===== src/rtl/spmv_pkg.sv =====
// Shared constants for the SpMV per-kernel run controller: FSM encoding,
// ctrl/status bit positions and the config/status slice width.
package spmv_pkg;

  localparam int SLICE_W = 96;

  localparam int START_BIT = 0;
  localparam int ABORT_BIT = 1;

  localparam int STAT_BUSY_BIT    = 0;
  localparam int STAT_DONE_BIT    = 1;
  localparam int STAT_ABORTED_BIT = 2;
  localparam int STAT_ROW_OVF_BIT = 3;
  localparam int STAT_TIMEOUT_BIT = 4;
  localparam int STAT_ZERO_BIT    = 5;
  localparam int STAT_ROW_LSB     = 16;

  typedef logic [1:0] state_t;

  localparam state_t S_IDLE = 2'd0;
  localparam state_t S_RUN  = 2'd1;
  localparam state_t S_DONE = 2'd2;

endpackage


===== src/rtl/spmv_start_edge.sv =====
// Start rising-edge detector; a start is accepted only while the kernel is
// idle or finished, so edges seen during a run are dropped, not queued.
module spmv_start_edge
  import spmv_pkg::*;
(
  input  logic   aclk,
  input  logic   aresetn,
  input  logic   start_lvl,
  input  state_t state,
  output logic   start_accept
);

  logic start_q;

  always_ff @(posedge aclk or negedge aresetn) begin
    if (!aresetn) start_q <= 1'b0;
    else          start_q <= start_lvl;
  end

  assign start_accept = start_lvl & ~start_q & ((state == S_IDLE) || (state == S_DONE));

endmodule


===== src/rtl/spmv_kernel_ctrl.sv =====
// Per-kernel SpMV run controller: gates the nnz stream, counts result rows and
// cycles, and reports a 96-bit status slice. Optional run timeout: SPMV_KERNEL_TIMEOUT_EN.
module spmv_kernel_ctrl
  import spmv_pkg::*;
#(
  parameter int          CNT_W          = 64,
  parameter logic [31:0] TIMEOUT_CYCLES = 32'hFFFF_FFFF
)(
  input  logic               aclk,
  input  logic               aresetn,
  input  logic [SLICE_W-1:0] config_in,
  output logic [SLICE_W-1:0] status_out,
  input  logic               s_nnz_valid,
  output logic               s_nnz_ready,
  output logic               m_nnz_valid,
  input  logic               m_nnz_ready,
  output logic               eng_start,
  output logic [31:0]        eng_row_num,
  output logic [31:0]        eng_nnz_num,
  input  logic               row_done_valid,
  input  logic               row_done_ready
);

  state_t           state, state_nx;
  logic [31:0]      row_tgt, row_tgt_nx, nnz_tgt, nnz_tgt_nx;
  logic [31:0]      row_cnt, row_cnt_nx, nnz_cnt, nnz_cnt_nx;
  logic [CNT_W-1:0] cyc_cnt, cyc_nx;
  logic             aborted, aborted_nx, row_ovf, row_ovf_nx;
  logic             timeout, timeout_nx, zero_cfg, zero_cfg_nx;
  logic             eng_start_nx, cfg_zero;
  logic [31:0]      status_word_nx;
  logic             start_accept, abort_req, gate, nnz_hs, row_hs, complete, tmo_hit;
  logic             ctrl_unused;

  spmv_start_edge u_start_edge (
    .aclk         (aclk),
    .aresetn      (aresetn),
    .start_lvl    (config_in[START_BIT]),
    .state        (state),
    .start_accept (start_accept)
  );

  assign ctrl_unused = ^config_in[31:2];
  assign abort_req   = config_in[ABORT_BIT];
  assign cfg_zero    = (config_in[63:32] == 32'd0) || (config_in[95:64] == 32'd0);

  // Abort shuts the gate in the same cycle it is seen, before the state moves.
  assign gate        = (state == S_RUN) && (nnz_cnt < nnz_tgt) && !abort_req;
  assign m_nnz_valid = s_nnz_valid & gate;
  assign s_nnz_ready = m_nnz_ready & gate;
  assign nnz_hs      = m_nnz_valid & m_nnz_ready;
  assign row_hs      = row_done_valid & row_done_ready & (state == S_RUN);
  assign complete    = (state == S_RUN) && (nnz_cnt == nnz_tgt) && (row_cnt == row_tgt);

`ifdef SPMV_KERNEL_TIMEOUT_EN
  assign tmo_hit = (state == S_RUN) && ((cyc_cnt + CNT_W'(1)) == CNT_W'(TIMEOUT_CYCLES));
`else
  logic tmo_unused;
  assign tmo_unused = ^TIMEOUT_CYCLES;
  assign tmo_hit    = 1'b0;
`endif

  always_comb begin
    state_nx     = state;
    row_tgt_nx   = row_tgt;
    nnz_tgt_nx   = nnz_tgt;
    row_cnt_nx   = row_cnt;
    nnz_cnt_nx   = nnz_cnt;
    cyc_nx       = cyc_cnt;
    aborted_nx   = aborted;
    row_ovf_nx   = row_ovf;
    timeout_nx   = timeout;
    zero_cfg_nx  = zero_cfg;
    eng_start_nx = 1'b0;
    if (start_accept) begin
      row_tgt_nx   = config_in[63:32];
      nnz_tgt_nx   = config_in[95:64];
      row_cnt_nx   = '0;
      nnz_cnt_nx   = '0;
      cyc_nx       = '0;
      aborted_nx   = 1'b0;
      row_ovf_nx   = 1'b0;
      timeout_nx   = 1'b0;
      zero_cfg_nx  = cfg_zero;
      state_nx     = cfg_zero ? S_DONE : S_RUN;
      eng_start_nx = !cfg_zero;
    end else if (state == S_RUN) begin
      cyc_nx = cyc_cnt + CNT_W'(1);
      if (nnz_hs) nnz_cnt_nx = nnz_cnt + 32'd1;
      if (row_hs) begin
        if (row_cnt == row_tgt) row_ovf_nx = 1'b1;
        else                    row_cnt_nx = row_cnt + 32'd1;
      end
      // Completion outranks timeout, which outranks abort.
      if (complete) begin
        state_nx = S_DONE;
      end else if (tmo_hit) begin
        state_nx   = S_DONE;
        timeout_nx = 1'b1;
      end else if (abort_req) begin
        state_nx   = S_DONE;
        aborted_nx = 1'b1;
      end
    end
    status_word_nx                              = '0;
    status_word_nx[STAT_BUSY_BIT]               = (state_nx == S_RUN);
    status_word_nx[STAT_DONE_BIT]               = (state_nx == S_DONE);
    status_word_nx[STAT_ABORTED_BIT]            = aborted_nx;
    status_word_nx[STAT_ROW_OVF_BIT]            = row_ovf_nx;
    status_word_nx[STAT_TIMEOUT_BIT]            = timeout_nx;
    status_word_nx[STAT_ZERO_BIT]               = zero_cfg_nx;
    status_word_nx[STAT_ROW_LSB+15:STAT_ROW_LSB] = row_cnt_nx[15:0];
  end

  always_ff @(posedge aclk or negedge aresetn) begin
    if (!aresetn) begin
      state      <= S_IDLE;
      row_tgt    <= '0;
      nnz_tgt    <= '0;
      row_cnt    <= '0;
      nnz_cnt    <= '0;
      cyc_cnt    <= '0;
      aborted    <= 1'b0;
      row_ovf    <= 1'b0;
      timeout    <= 1'b0;
      zero_cfg   <= 1'b0;
      eng_start  <= 1'b0;
      status_out <= '0;
    end else begin
      state      <= state_nx;
      row_tgt    <= row_tgt_nx;
      nnz_tgt    <= nnz_tgt_nx;
      row_cnt    <= row_cnt_nx;
      nnz_cnt    <= nnz_cnt_nx;
      cyc_cnt    <= cyc_nx;
      aborted    <= aborted_nx;
      row_ovf    <= row_ovf_nx;
      timeout    <= timeout_nx;
      zero_cfg   <= zero_cfg_nx;
      eng_start  <= eng_start_nx;
      status_out <= {status_word_nx, cyc_nx};
    end
  end

  assign eng_row_num = row_tgt;
  assign eng_nnz_num = nnz_tgt;

endmodule

===== config.mk =====
export PLATFORM = ihp-sg13g2
export DESIGN_NAME = spmv_kernel_ctrl
export DESIGN_NICKNAME = d
export VERILOG_FILES = /design/src/rtl/spmv_pkg.sv /design/src/rtl/spmv_start_edge.sv /design/src/rtl/spmv_kernel_ctrl.sv
export SDC_FILE = /design/constraint.sdc
export NUM_CORES = 1
export LEC_CHECK = 0
export ABC_AREA = 1
export ABC_CLOCK_PERIOD_IN_PS = 3500
export BUFFER_PORTS_ARGS = -buffer_cell sg13g2_buf_2
export CAP_MARGIN = 20
export CORE_MARGIN = 24
export CORE_UTILIZATION = 25
export DETAILED_ROUTE_END_ITERATION = 16
export SYNTH_ARGS = -nofsm -noshare
export SYNTH_HDL_FRONTEND = slang
export SYNTH_SLANG_ARGS = --single-unit
export TNS_END_PERCENT = 100

===== constraint.sdc =====
create_clock -name aclk -period 3.5 [get_ports aclk]
set_input_delay 0.7 -clock aclk [delete_from_list [all_inputs] [get_ports aclk]]
set_output_delay 0.7 -clock aclk [all_outputs]
set_load 0.005 [all_outputs]

* Word level (Yosys, flattened, before mapping)
Cells that the tools add are included.
** Storage, ports and cells
- Bits of input ports :: 102
- Output and inout bits :: 163
- Register bits after elaboration :: 286
** Cells by class
- Equality and inequality tests :: 7
- Reduce and logical (&&, ||, !) cells :: 16
- Mux-type cells :: 25
- $lt $le $gt $ge :: 1
- Bitwise gates (word level) :: 8
- Add/sub/neg operators :: 3
** Operators with widths (count)
- $mux W32 :: 7
- $mux W64 :: 2
- $add A32 B1 Y32 const B :: 2
- $add A64 B1 Y64 const B :: 1
- $eq A32 B32 Y1 :: 2
- $logic_not A32 Y1 :: 2
- $lt A32 B32 Y1 :: 1
- $mux W1 :: 11
- $mux W2 :: 5
- $and A1 B1 Y1 :: 7
- $reduce_bool A2 Y1 :: 3
- $eq A2 B1 Y1 const B :: 2
- $eq A2 B2 Y1 const B :: 2
- $logic_and A1 B1 Y1 :: 4
- $reduce_and A3 Y1 :: 1
- $logic_not A1 Y1 :: 2
- $logic_not A2 Y1 :: 1
- $logic_or A1 B1 Y1 :: 2
- $ne A2 B2 Y1 const B :: 1
- $reduce_and A2 Y1 :: 1
- $not A1 Y1 :: 1

* Logic depth before layout (Yosys ltp)
Gate-level depths: netlist (run 1).
- Depth after elaboration :: 8
- Mapped depth :: 24

* By module
A second synthesis (run 1) with hierarchy kept.
** Unflattened totals
- Cells, all modules :: 1289
- Area total of the unflattened synthesis :: 19167.9 um^2
** By module, submodules not included
- spmv_kernel_ctrl :: instances 1, area each 19095.3 um^2, sequential area each 9797.8 um^2, cells each 1286
- spmv_start_edge :: instances 1, area each 72.6 um^2, sequential area each 49.0 um^2, cells each 3

* Worst setup path before layout (run 1)
No wires, ideal clock.
- Path kind :: in2reg
- From :: input row_done_ready
- To :: register row_cnt[30]
- Cell stages on the path :: 13
- Setup time :: 0.117 ns
- Data arrival time :: 2.353 ns
- Slack :: 1.030 ns
- Path through :: nand3_1 -> nand2b_1 -> inv_1 -> nand2_1 -> nor2_2 -> nand4_1 -> nor3_2 -> nand4_1 -> nor3_2 -> nand4_1 -> nor3_2 -> nand3_1 -> and2_1
** On the way
- Cells in the longest elaborated chain, start to end :: 4
** RTL lines
- start, declared :: line spmv_kernel_ctrl.sv:21 : input logic row_done_ready
- $and A1 B1 Y1 (2 in series) :: line spmv_kernel_ctrl.sv:52 : assign row_hs = row_done_valid & row_done_ready & (state == S_RUN);
- $reduce_bool A2 Y1 (no source line)
- $reduce_and A3 Y1 (no source line)
- end signal, assigned :: line spmv_kernel_ctrl.sv:133 : row_cnt <= row_cnt_nx;
- end, declared :: line spmv_kernel_ctrl.sv:26 : logic [31:0] row_cnt, row_cnt_nx, nnz_cnt, nnz_cnt_nx;
Every way passes these cells.
A chain may end at the register's enable or synchronous reset.

* Worst setup path after layout (run 1)
- From :: register row_tgt[27], in the netlist eng_row_num[27]
- To :: register row_cnt[30]
** On the way
- Cells in the longest elaborated chain, start to end :: 3
** RTL lines
- start, declared :: line spmv_kernel_ctrl.sv:25 : logic [31:0] row_tgt, row_tgt_nx, nnz_tgt, nnz_tgt_nx;
- start signal, assigned :: line spmv_kernel_ctrl.sv:131 : row_tgt <= row_tgt_nx;
- $eq A32 B32 Y1 :: line spmv_kernel_ctrl.sv:91 : if (row_cnt == row_tgt) row_ovf_nx = 1'b1;
- $ne A2 B2 Y1 (no source line)
- $reduce_and A3 Y1 (no source line)
Every way passes these cells.

==> flow_summary.yaml, run 1 <==
status:
  status: "completed"
placed_design:
  dp_hpwl_mm: 39.60
  portBuffers: 223
  place_congestion: 0.5591
  placed_cells: 1474
power_and_ir_drop:
  p_leak_nw: 3274
  vdd_drop_max_mv: 7.378
  power-per-cell-area_nw_per_um2: 335.2
cts:
  cts_hold_buf: 0
  root_buffer: "buf_8"
  cts_max_level: 2
  cts_max_path_buffers: 3
  clk_pin_slew_ns: 0.03
  cts_buffers: 31
  clock_latency_ns: 0.32
  cts_tree: "done"
  postCtsSetupRepairBufs: 0
  cts.repair.resized: 0
  cts.sinks: 201
worst_setup_path:
  cp.required_ns: 3.70
  critPathMaxStageDelay_ns: 0.27
  cp_max_fo: 5
  reg2reg_slack_ns: 0.49
  ff2ff_path_depth: 17
  worstSetupPathType: "reg -> reg"
  endpoint_kind: "flop"
  cp_num_buf_inv: 1
  path_delay_family: "simple AND/OR/NAND/NOR gates"
  cp_slowest_cell: "nand4_1"
  crit_arrival_ns: 3.21
  cp_cell_sequence: "xor2_1, nor4_1, nand2_1, nor2_1, nand2_1, nand2b_1, inv_1, nand2_1, nor2_2, nand4_1, nor3_2, nand4_1, nor3_2, nand4_1, nor3_2, nand3_1, and2_1"
  worstReg2RegEnd: "row_cnt[30]$_DFFE_PN0P_"
  start_kind: "flop"
  timing.rr.start: "eng_row_num[27]$_DFFE_PN0P_"
routing:
  drc: 0
  viasPerCell: 6.032
  ant_nets: 0
  drtPass1Iterations: 4
  drt-total-wl_mm: 47.68
  wl_metal2_mm: 24.92
  route.metal4.wl_um: 733
  wire_per_inst_um: 31.59
  drt-initial-drc-count: 479
  dr_wl_metal3_mm: 21.99
  vias: 9102
timing:
  period_needed_ns: 3.008
  setup_tns_ns: 0
  hold_violations: 0
  rsz0062_at_grt: "no"
  relSlewSlack_pct: 77.62
  setup_violations: 0
  drv_slew: 0
  fin_skew_ns: 0.007023
  worst_slew_pin_slew_ns: 0.5611
  clock.fmax_mhz: 332.5
  drv_fanout: 0
  finalCritPeriodShare_pct: 85.93
finish:
  nFillCells: 4912
  register_area_um2: 9847
  num_antenna_cells: 0
  mostFrequentLayoutCell: "buf_2"
  stdcell_count: 1509
  drive_gt1_share_pct: 18.69
  final_cell_mix: "buf_2 (225), dfrbpq_1 (201), nand2_1 (196), inv_1 (175), a21oi_1 (94)"
  multiInputGateArea_um2: 7234
  area_growth_pct: 19.80
  nets: 1609
synthesis:
  ys.flop_type: "dfrbpq_1"
  synth_seq_cells: 201
  synth.distinct_cells: 30
  syn_area_um2: 18530
  synth_warnings: 1
  seq_area_frac_synth_pct: 53.14
  syn_inst: 1223
  syn_area_per_cell_um2: 15.15
die:
  fp.dieH_um: 320.3
  core_area_um2: 73040
  chipWidth_um: 320.3
  die-area_um2: 102600
  num_rows: 71
  ios: 265
  start_util_pct: 25.37
  tap-cell-count: 0
grt:
  grt_pass1_vias: 9422
  antenna_found_initial: 0
  grt_overflow: 0
  grt_usage_pct: 6.001
  grt_pass1_wl_mm: 70.94
  grt_start_max_net_pins: 9
min_path:
  hp-class: "reg -> reg"
  hold_start: "status_out[69]$_DFFE_PN0P_"
  hold_depth: 2
  hold_end: "status_out[69]$_DFFE_PN0P_"
run:
  drv_cap: 0
==> metrics by stage <==
step           util [%]  instance area, µm²  power [mW]  setup WS (ns)  hold WS, ns
2_1_floorplan         -               18600       4.670          1.030       0.2657
3_3_place_gp      28.42               20760       5.460         0.5380       0.2827
3_5_place_dp      28.42               20760       5.490         0.4405       0.2873
4_1_cts           30.39               22200       7.515         0.5081       0.2908
5_1_grt           30.39               22200       7.791         0.1093       0.3104
6_report          30.39               22200       7.442         0.4923       0.2911
==> tightest hold or removal path, delay by kind of cell (launching register included) <==
family / cells / cell delay [ns]
flops: 1 / 0.18
compound gates: 1 / 0.05
buf+inv: 1 / 0.03
==> worst max-delay path by stage <==
| stage | start | to | slack [ns] | cells past startpoint |
|---|---|---|---|---|
| floorplan | row_done_ready | row_cnt[30]$_DFFE_PN0P_ | 1.03 | 13 |
| global placement | row_done_ready | row_cnt[31]$_DFFE_PN0P_ | 0.54 | 15 |
| detailed placement | row_done_ready | row_cnt[30]$_DFFE_PN0P_ | 0.44 | 14 |
| CTS | eng_row_num[27]$_DFFE_PN0P_ | row_cnt[30]$_DFFE_PN0P_ | 0.51 | 17 |
| global route | eng_row_num[27]$_DFFE_PN0P_ | row_cnt[31]$_DFFE_PN0P_ | 0.11 | 18 |
| finish | eng_row_num[27]$_DFFE_PN0P_ | row_cnt[30]$_DFFE_PN0P_ | 0.49 | 17 |
==> layout make-up <==
class                   instances  area share [%]
clock inverters                 1         0.02452
clock buffers                  34           6.456
flip-flops and latches        201           44.35
tie cells                      11          0.3596
repair buffers                308           11.91
inverters                     175           4.315
multi-input cells             779           32.58
==> routing by layer <==
layer	part of all wire, %	vias to the layer above	GRT usage [%]
Metal5	0.061	-	0
Metal4	1.5	4	0.02477
Metal3	46	162	10.11
Metal2	52	4175	14.26
Metal1	-	4761	-
==> cells by family (layout without fill, tap and decap cells) <==
| kind of cell | Yosys count | in the layout | synth area share (%) |
|---|---|---|---|
| AO/OA/AOI/OAI | 233 | 233 | 12.24 |
| multiplexers | 22 | 22 | 2.154 |
| AND/OR/NAND/NOR | 505 | 505 | 23.15 |
| flip-flops | 201 | 201 | 53.14 |
| XOR/XNOR | 19 | 19 | 1.488 |
| buffers and inverters | 242 | 518 | 7.794 |
| other | 1 | 11 | 0.03916 |
==> synthesized netlist by cell type (24+ instances only) <==
library cell | count | share of area [%]
buf_1 | 67 | 2.6
a22oi_1 | 35 | 2.0
dfrbpq_1 | 201 | 53
nor3_1 | 32 | 1.6
nor4_1 | 25 | 1.5
o21ai_1 | 85 | 4.2
inv_1 | 174 | 5.1
nand4_1 | 24 | 1.4
nor2b_1 | 36 | 1.8
a21oi_1 | 94 | 4.6
nand3_1 | 41 | 2.0
nand2_1 | 196 | 7.7
nor2_1 | 91 | 3.6
==> flip-flops by register name, summed over array words and instances (netlist names) <==
signal,count
state,2
eng_row_num,32
eng_start,1
eng_nnz_num,32
u_start_edge.start_q,1
nnz_cnt,32
cyc_cnt,63
row_cnt,16
status_out,22
==> power by group <==
group	switching, mW	internal (mW)
sequential	0.280	3.77
combinational	0.775	0.607
clock	0.705	1.30
total	1.76	5.68
Power figures use the tool's default switching activity.
==> run 2: changes to the inputs <==
- CTS_BUF_LIST: not set -> sg13g2_buf_8
- SLEW_MARGIN: not set -> 5
==> run 2 against run 1 <==
  * Non-clock buffer count unchanged
  * Die area unchanged
  * Design area shrank 2.9%
  * Total power down 9.4%
  * Combinational power is essentially flat
  * Sequential share of layout area rose by 1.3 points
  * Critical path depth grew 7
  * Clock power decreased by 35%
  * First-iteration DRC count shrank 16%
  * Maximum frequency increased by 1.3%
  * Clock-buffer cell count shrank 1
  * Largest cell class unchanged
  * Highest routed layer is now Metal4
==> flow_summary.yaml, run 2 (synthesis gave the netlist of run 1 again) <==
worst_setup_path:
  cp_max_fo: 6
  crit_arrival_ns: 3.14
  reg2reg_slack_ns: 0.53
  timing.rr.start: "cyc_cnt[0]$_DFFE_PN0P_"
  cp.required_ns: 3.67
  worstReg2RegEnd: "status_out[63]$_DFFE_PN0P_"
  worstSetupPathType: "reg -> reg"
  endpoint_kind: "flop"
  start_kind: "flop"
  ff2ff_path_depth: 24
finish:
  regMostFlops: "cyc_cnt"
  final_cell_mix: "buf_2 (225), dfrbpq_1 (201), nand2_1 (196), inv_1 (175), a21oi_1 (94)"
  nets: 1609
  largest_reg_flops: 63
  area_growth_pct: 16.36
  stdcell_count: 1510
  mostFrequentLayoutCell: "buf_2"
  num_antenna_cells: 0
  drive_gt1_share_pct: 18.74
grt:
  grtUsagemetal3_pct: 10.08
  grt_start_max_net_pins: 9
  metal4_usage_pct: 0.02477
  grt_util_metal2_pct: 14.15
  grt_pass1_wl_mm: 70.51
  antenna_found_initial: 0
  grt_pass1_vias: 9384
  grt_overflow: 0
  grt.busiest_layer: "Metal2"
  grt_usage_pct: 5.969
die:
  start_util_pct: 25.37
  ios: 265
  core_area_um2: 73040
  chipWidth_um: 320.3
  fp.dieH_um: 320.3
  tap-cell-count: 0
  die-area_um2: 102600
  num_rows: 71
timing:
  drv_slew: 0
  period_needed_ns: 2.969
  rsz0062_at_grt: "no"
  drv_fanout: 0
  fin_skew_ns: 0.007641
  hold_violations: 0
  setup_violations: 0
  relSlewSlack_pct: 78.64
  worst_slack_ns: 0.5306
  setup_tns_ns: 0
  clock.fmax_mhz: 336.8
  worst_slew_pin_slew_ns: 0.5355
  finalCritPeriodShare_pct: 84.84
cts:
  postCtsSetupRepairBufs: 0
  root_buffer: "buf_8"
  clk_pin_slew_ns: 0.03
  cts_max_path_buffers: 3
  cts.repair.resized: 0
  cts_max_level: 2
  cts_tree: "done"
  clock_latency_ns: 0.29
  cts_buffers: 31
  cts_hold_buf: 0
  cts.sinks: 201
min_path:
  hold_end: "status_out[69]$_DFFE_PN0P_"
  hp-class: "reg -> reg"
  hold_depth: 2
  hold_start: "status_out[69]$_DFFE_PN0P_"
placed_design:
  dp_hpwl_mm: 39.60
  place_congestion: 0.5591
  dpl_worst_slack_ns: 0.4405
  placed_cells: 1474
  portBuffers: 223
power_and_ir_drop:
  p_leak_nw: 3295
  total_power_mw: 6.742
  vdd_drop_max_mv: 6.299
  power-per-cell-area_nw_per_um2: 312.6
routing:
  wire_per_inst_um: 31.46
  ant_nets: 0
  viasPerCell: 5.996
  vias: 9054
  drtPass1Iterations: 4
  drt-initial-drc-count: 403
  drc: 0
  drt-total-wl_mm: 47.50
run:
  drv_cap: 0
status:
  status: "completed"
run 2: layer usage:
metal	vias up	part of all wire (%)	wire length (µm)
Metal4	0	1.6	773
Metal2	4147	52	24760
Metal3	144	46	21960
Metal5	-	0	0
Metal1	4763	-	-
run 2: area by class of cell:
class                           count  area, µm²
Sequential cell                   201       9847
Inverter                          175      958.0
Clock buffer                       33      778.4
Clock inverter                      3      23.59
Tie cell                           11      79.83
Fill cell                        4960      51480
Timing Repair Buffer              308       2644
Multi-Input combinational cell    779       7234
run 2: stage by stage:
step / area, µm² / hold slack, ns / utilization (%)
after floorplan: 18600 / 0.2657 / -
after global placement: 20760 / 0.2827 / 28.42
after detailed placement: 20760 / 0.2873 / 28.42
after CTS: 21560 / 0.2927 / 29.52
after global routing: 21560 / 0.3127 / 29.52
final: 21560 / 0.2907 / 29.52
run 2: where the power goes:
group	switching [mW]	internal (mW)	total, mW
logic	0.775	0.606	1.38
clock network	0.609	0.699	1.31
registers	0.284	3.76	4.05
total	1.67	5.07	6.74
run 2: worst max-delay path: stages (launching register included):
cell	delay, ns
dfrbpq_1	0.23
nand3_1	0.15
nor2_1	0.15
inv_1	0.08
nor3_1	0.14
nand4_1	0.19
nand2b_1	0.15
nor2_1	0.09
nand2_1	0.09
nor2_2	0.11
nand3b_1	0.13
nor2_1	0.10
nand3_1	0.18
nor2_1	0.11
nand2b_1	0.12
nor2_1	0.08
inv_1	0.05
nor2_1	0.09
inv_1	0.05
nor2_1	0.09
inv_1	0.06
nor3_1	0.19
nand2b_1	0.12
nand3_1	0.05
o21ai_1	0.04
run 2: how the worst max path moves through the flow:
stage	end	cells after the start	slack, ns	start
after global routing	row_cnt[31]$_DFFE_PN0P_	18	0.12	eng_row_num[27]$_DFFE_PN0P_
after floorplan	row_cnt[30]$_DFFE_PN0P_	13	1.03	row_done_ready
after detailed placement	row_cnt[30]$_DFFE_PN0P_	14	0.44	row_done_ready
after global placement	row_cnt[31]$_DFFE_PN0P_	15	0.54	row_done_ready
after CTS	row_cnt[30]$_DFFE_PN0P_	17	0.51	eng_row_num[27]$_DFFE_PN0P_
final	status_out[63]$_DFFE_PN0P_	24	0.53	cyc_cnt[0]$_DFFE_PN0P_
==> run 3: changes to the inputs <==
- ABC_CLOCK_PERIOD_IN_PS: 3500 -> 2600
- clock period: 3.5 -> 2.6 ns (I/O delays scaled with it)
==> run 3 against run 2 <==
  * Worst hold slack better by 0.0036 ns
  * First-iteration DRC count up 25%
  * Critical path type unchanged
  * Clock power up 34%
  * Core utilization up 0.95 points
  * Critical endpoint is now row_cnt[31]$_DFFE_PN0P_
  * Sequential share of layout area down 1.4 points
  * Maximum frequency up 17%
==> flow_summary.yaml, run 3 (synthesis gave the netlist of run 1 again) <==
placed_design:
  portBuffers: 223
  dp_hpwl_mm: 39.51
  place_congestion: 0.5596
  placed_cell_area_um2: 21030
  placed_cells: 1507
  dpl_worst_slack_ns: -0.04203
cts:
  cts_buffers: 31
  root_buffer: "buf_8"
  cts_tree: "done"
  cts_max_level: 2
  cts_max_path_buffers: 3
  cts_hold_buf: 0
  clock_latency_ns: 0.29
  clk_pin_slew_ns: 0.03
  cts.sinks: 201
worst_setup_path:
  start_kind: "flop"
  cp.required_ns: 2.77
  reg2reg_slack_ns: 0.06
  endpoint_kind: "flop"
  ff2ff_path_depth: 21
  cp_slowest_cell: "dfrbpq_2"
  worstReg2RegEnd: "row_cnt[31]$_DFFE_PN0P_"
  crit_top_cell: "nand2_2"
  crit_arrival_ns: 2.70
  worstSetupPathType: "reg -> reg"
  critPathMaxStageDelay_ns: 0.20
  cp_max_fo: 4
  cp_cell_sequence: "nand2_2, nor2_2, nand2_2, nor2_2, nand2_2, nor2_2, nand2_2, nor3_2, nand2_2, nor2_2, nand2_2, nor2_2, nand4_1, nor3_2, nand4_1, nor3_2, nand4_1, nor3_2, buf_2, nand4_1, nand2_1"
  timing.rr.start: "status_out[80]$_DFFE_PN0P_"
min_path:
  hp-class: "reg -> reg"
  hold_start: "status_out[67]$_DFFE_PN0P_"
  hold_end: "status_out[67]$_DFFE_PN0P_"
  hold_depth: 2
power_and_ir_drop:
  pwr-share-clk_pct: 19.3
  total_power_mw: 9.107
  swShare_pct: 24.71
  power_frac_comb_pct: 20.9
  intPower_mw: 6.854
  vdd_drop_max_mv: 14.58
  power-per-cell-area_nw_per_um2: 409.2
  p_seq_share_pct: 59.7
  p_sw_mw: 2.250
  p_leak_nw: 3255
timing:
  clock.fmax_mhz: 394.3
  worst_slack_ns: 0.06404
  fin_skew_ns: 0.01199
  rsz0062_at_grt: "yes"
  drv_slew: 0
  drv_fanout: 0
  setup_violations: 0
  finalCritPeriodShare_pct: 97.54
  period_needed_ns: 2.536
  hold_violations: 0
  hold_slack_ns: 0.2942
  relSlewSlack_pct: 84.05
  worst_slew_pin_slew_ns: 0.3999
grt:
  grt_start_max_net_pins: 9
  grt_usage_pct: 5.957
  grt_overflow: 0
  grt_pass1_vias: 9414
  antenna_found_initial: 0
  grt_pass1_wl_mm: 70.23
die:
  start_util_pct: 25.37
  num_rows: 71
  die-area_um2: 102600
  tap-cell-count: 0
  fp.dieH_um: 320.3
  core_area_um2: 73040
  chipWidth_um: 320.3
  ios: 265
finish:
  area_growth_pct: 20.09
  num_antenna_cells: 0
  drive_gt1_share_pct: 20.95
  stdcell_count: 1580
  largest_reg_flops: 63
  fin_area_um2: 22260
  regMostFlops: "cyc_cnt"
  nets: 1678
  mostFrequentLayoutCell: "buf_2"
  nFillCells: 4929
  final_cell_mix: "buf_2 (235), dfrbpq_1 (194), nand2_1 (193), inv_1 (171), buf_1 (139)"
routing:
  ant_nets: 0
  wire_per_inst_um: 30.50
  drt-total-wl_mm: 48.18
  vias: 9340
  drc: 0
  drt-initial-drc-count: 503
  drtPass1Iterations: 5
  viasPerCell: 5.911
status:
  status: "completed"
run:
  drv_cap: 0
[run 3: layer usage]
layer | share of wire [%] | wire, µm | GRT usage [%]
Metal5 | 0 | 0 | 0
Metal4 | 1.6 | 761 | 0.01651
Metal3 | 46 | 22120 | 10.04
Metal2 | 53 | 25300 | 14.15
[run 3: repair_timing]
item	in CTS	in global routing
setup endpoints to repair	3	33
pin swaps	3	27
setup buffers	3	33
gates resized for setup	0	38
[run 3: final cells by class]
cell class | instances | area (µm²) | share of cell area [%]
Timing Repair Buffer | 377 | 3184 | 14.31
Inverter | 175 | 968.9 | 4.354
Multi-Input combinational cell | 779 | 7357 | 33.06
Sequential cell | 201 | 9859 | 44.30
Tie cell | 11 | 79.83 | 0.3587
Clock buffer | 33 | 778.4 | 3.497
Clock inverter | 4 | 27.22 | 0.1223
[run 3: worst max-delay path, delay by kind of cell, from the launching register on]
family | cells | cell delay (ns)
simple gates | 20 | 2.09
flops | 1 | 0.20
buf+inv | 1 | 0.13
[run 3: worst max path at each step]
stage               cells past startpoint  slack [ns]                 endpoint                  startpoint
floorplan                              20        0.20  row_cnt[30]$_DFFE_PN0P_  status_out[80]$_DFFE_PN0P_
global placement                       16        0.01  nnz_cnt[30]$_DFFE_PN0P_      nnz_cnt[2]$_DFFE_PN0P_
detailed placement                     16       -0.04  nnz_cnt[30]$_DFFE_PN0P_      nnz_cnt[3]$_DFFE_PN0P_
CTS                                    17        0.03  nnz_cnt[30]$_DFFE_PN0P_      nnz_cnt[3]$_DFFE_PN0P_
global route                           21       -0.12  row_cnt[31]$_DFFE_PN0P_  status_out[80]$_DFFE_PN0P_
finish                                 21        0.06  row_cnt[31]$_DFFE_PN0P_  status_out[80]$_DFFE_PN0P_
[run 3: per-stage QoR]
step,utilization (%),TNS (ns)
after floorplan,-,0
after global placement,28.79,0
after detailed placement,28.79,-0.04421
after CTS,29.93,0
after global routing,30.47,-0.5731
final,30.47,0
[run 3: power by group through the flow]
| stage | sequential, mW | clock (mW) | combinational [mW] |
|---|---|---|---|
| floorplan | 5.38 | 0 | 0.905 |
| global placement | 5.47 | 0 | 1.89 |
| detailed placement | 5.49 | 0 | 1.92 |
| CTS | 5.45 | 1.79 | 1.93 |
| global route | 5.50 | 1.91 | 2.15 |
| finish | 5.44 | 1.76 | 1.91 |
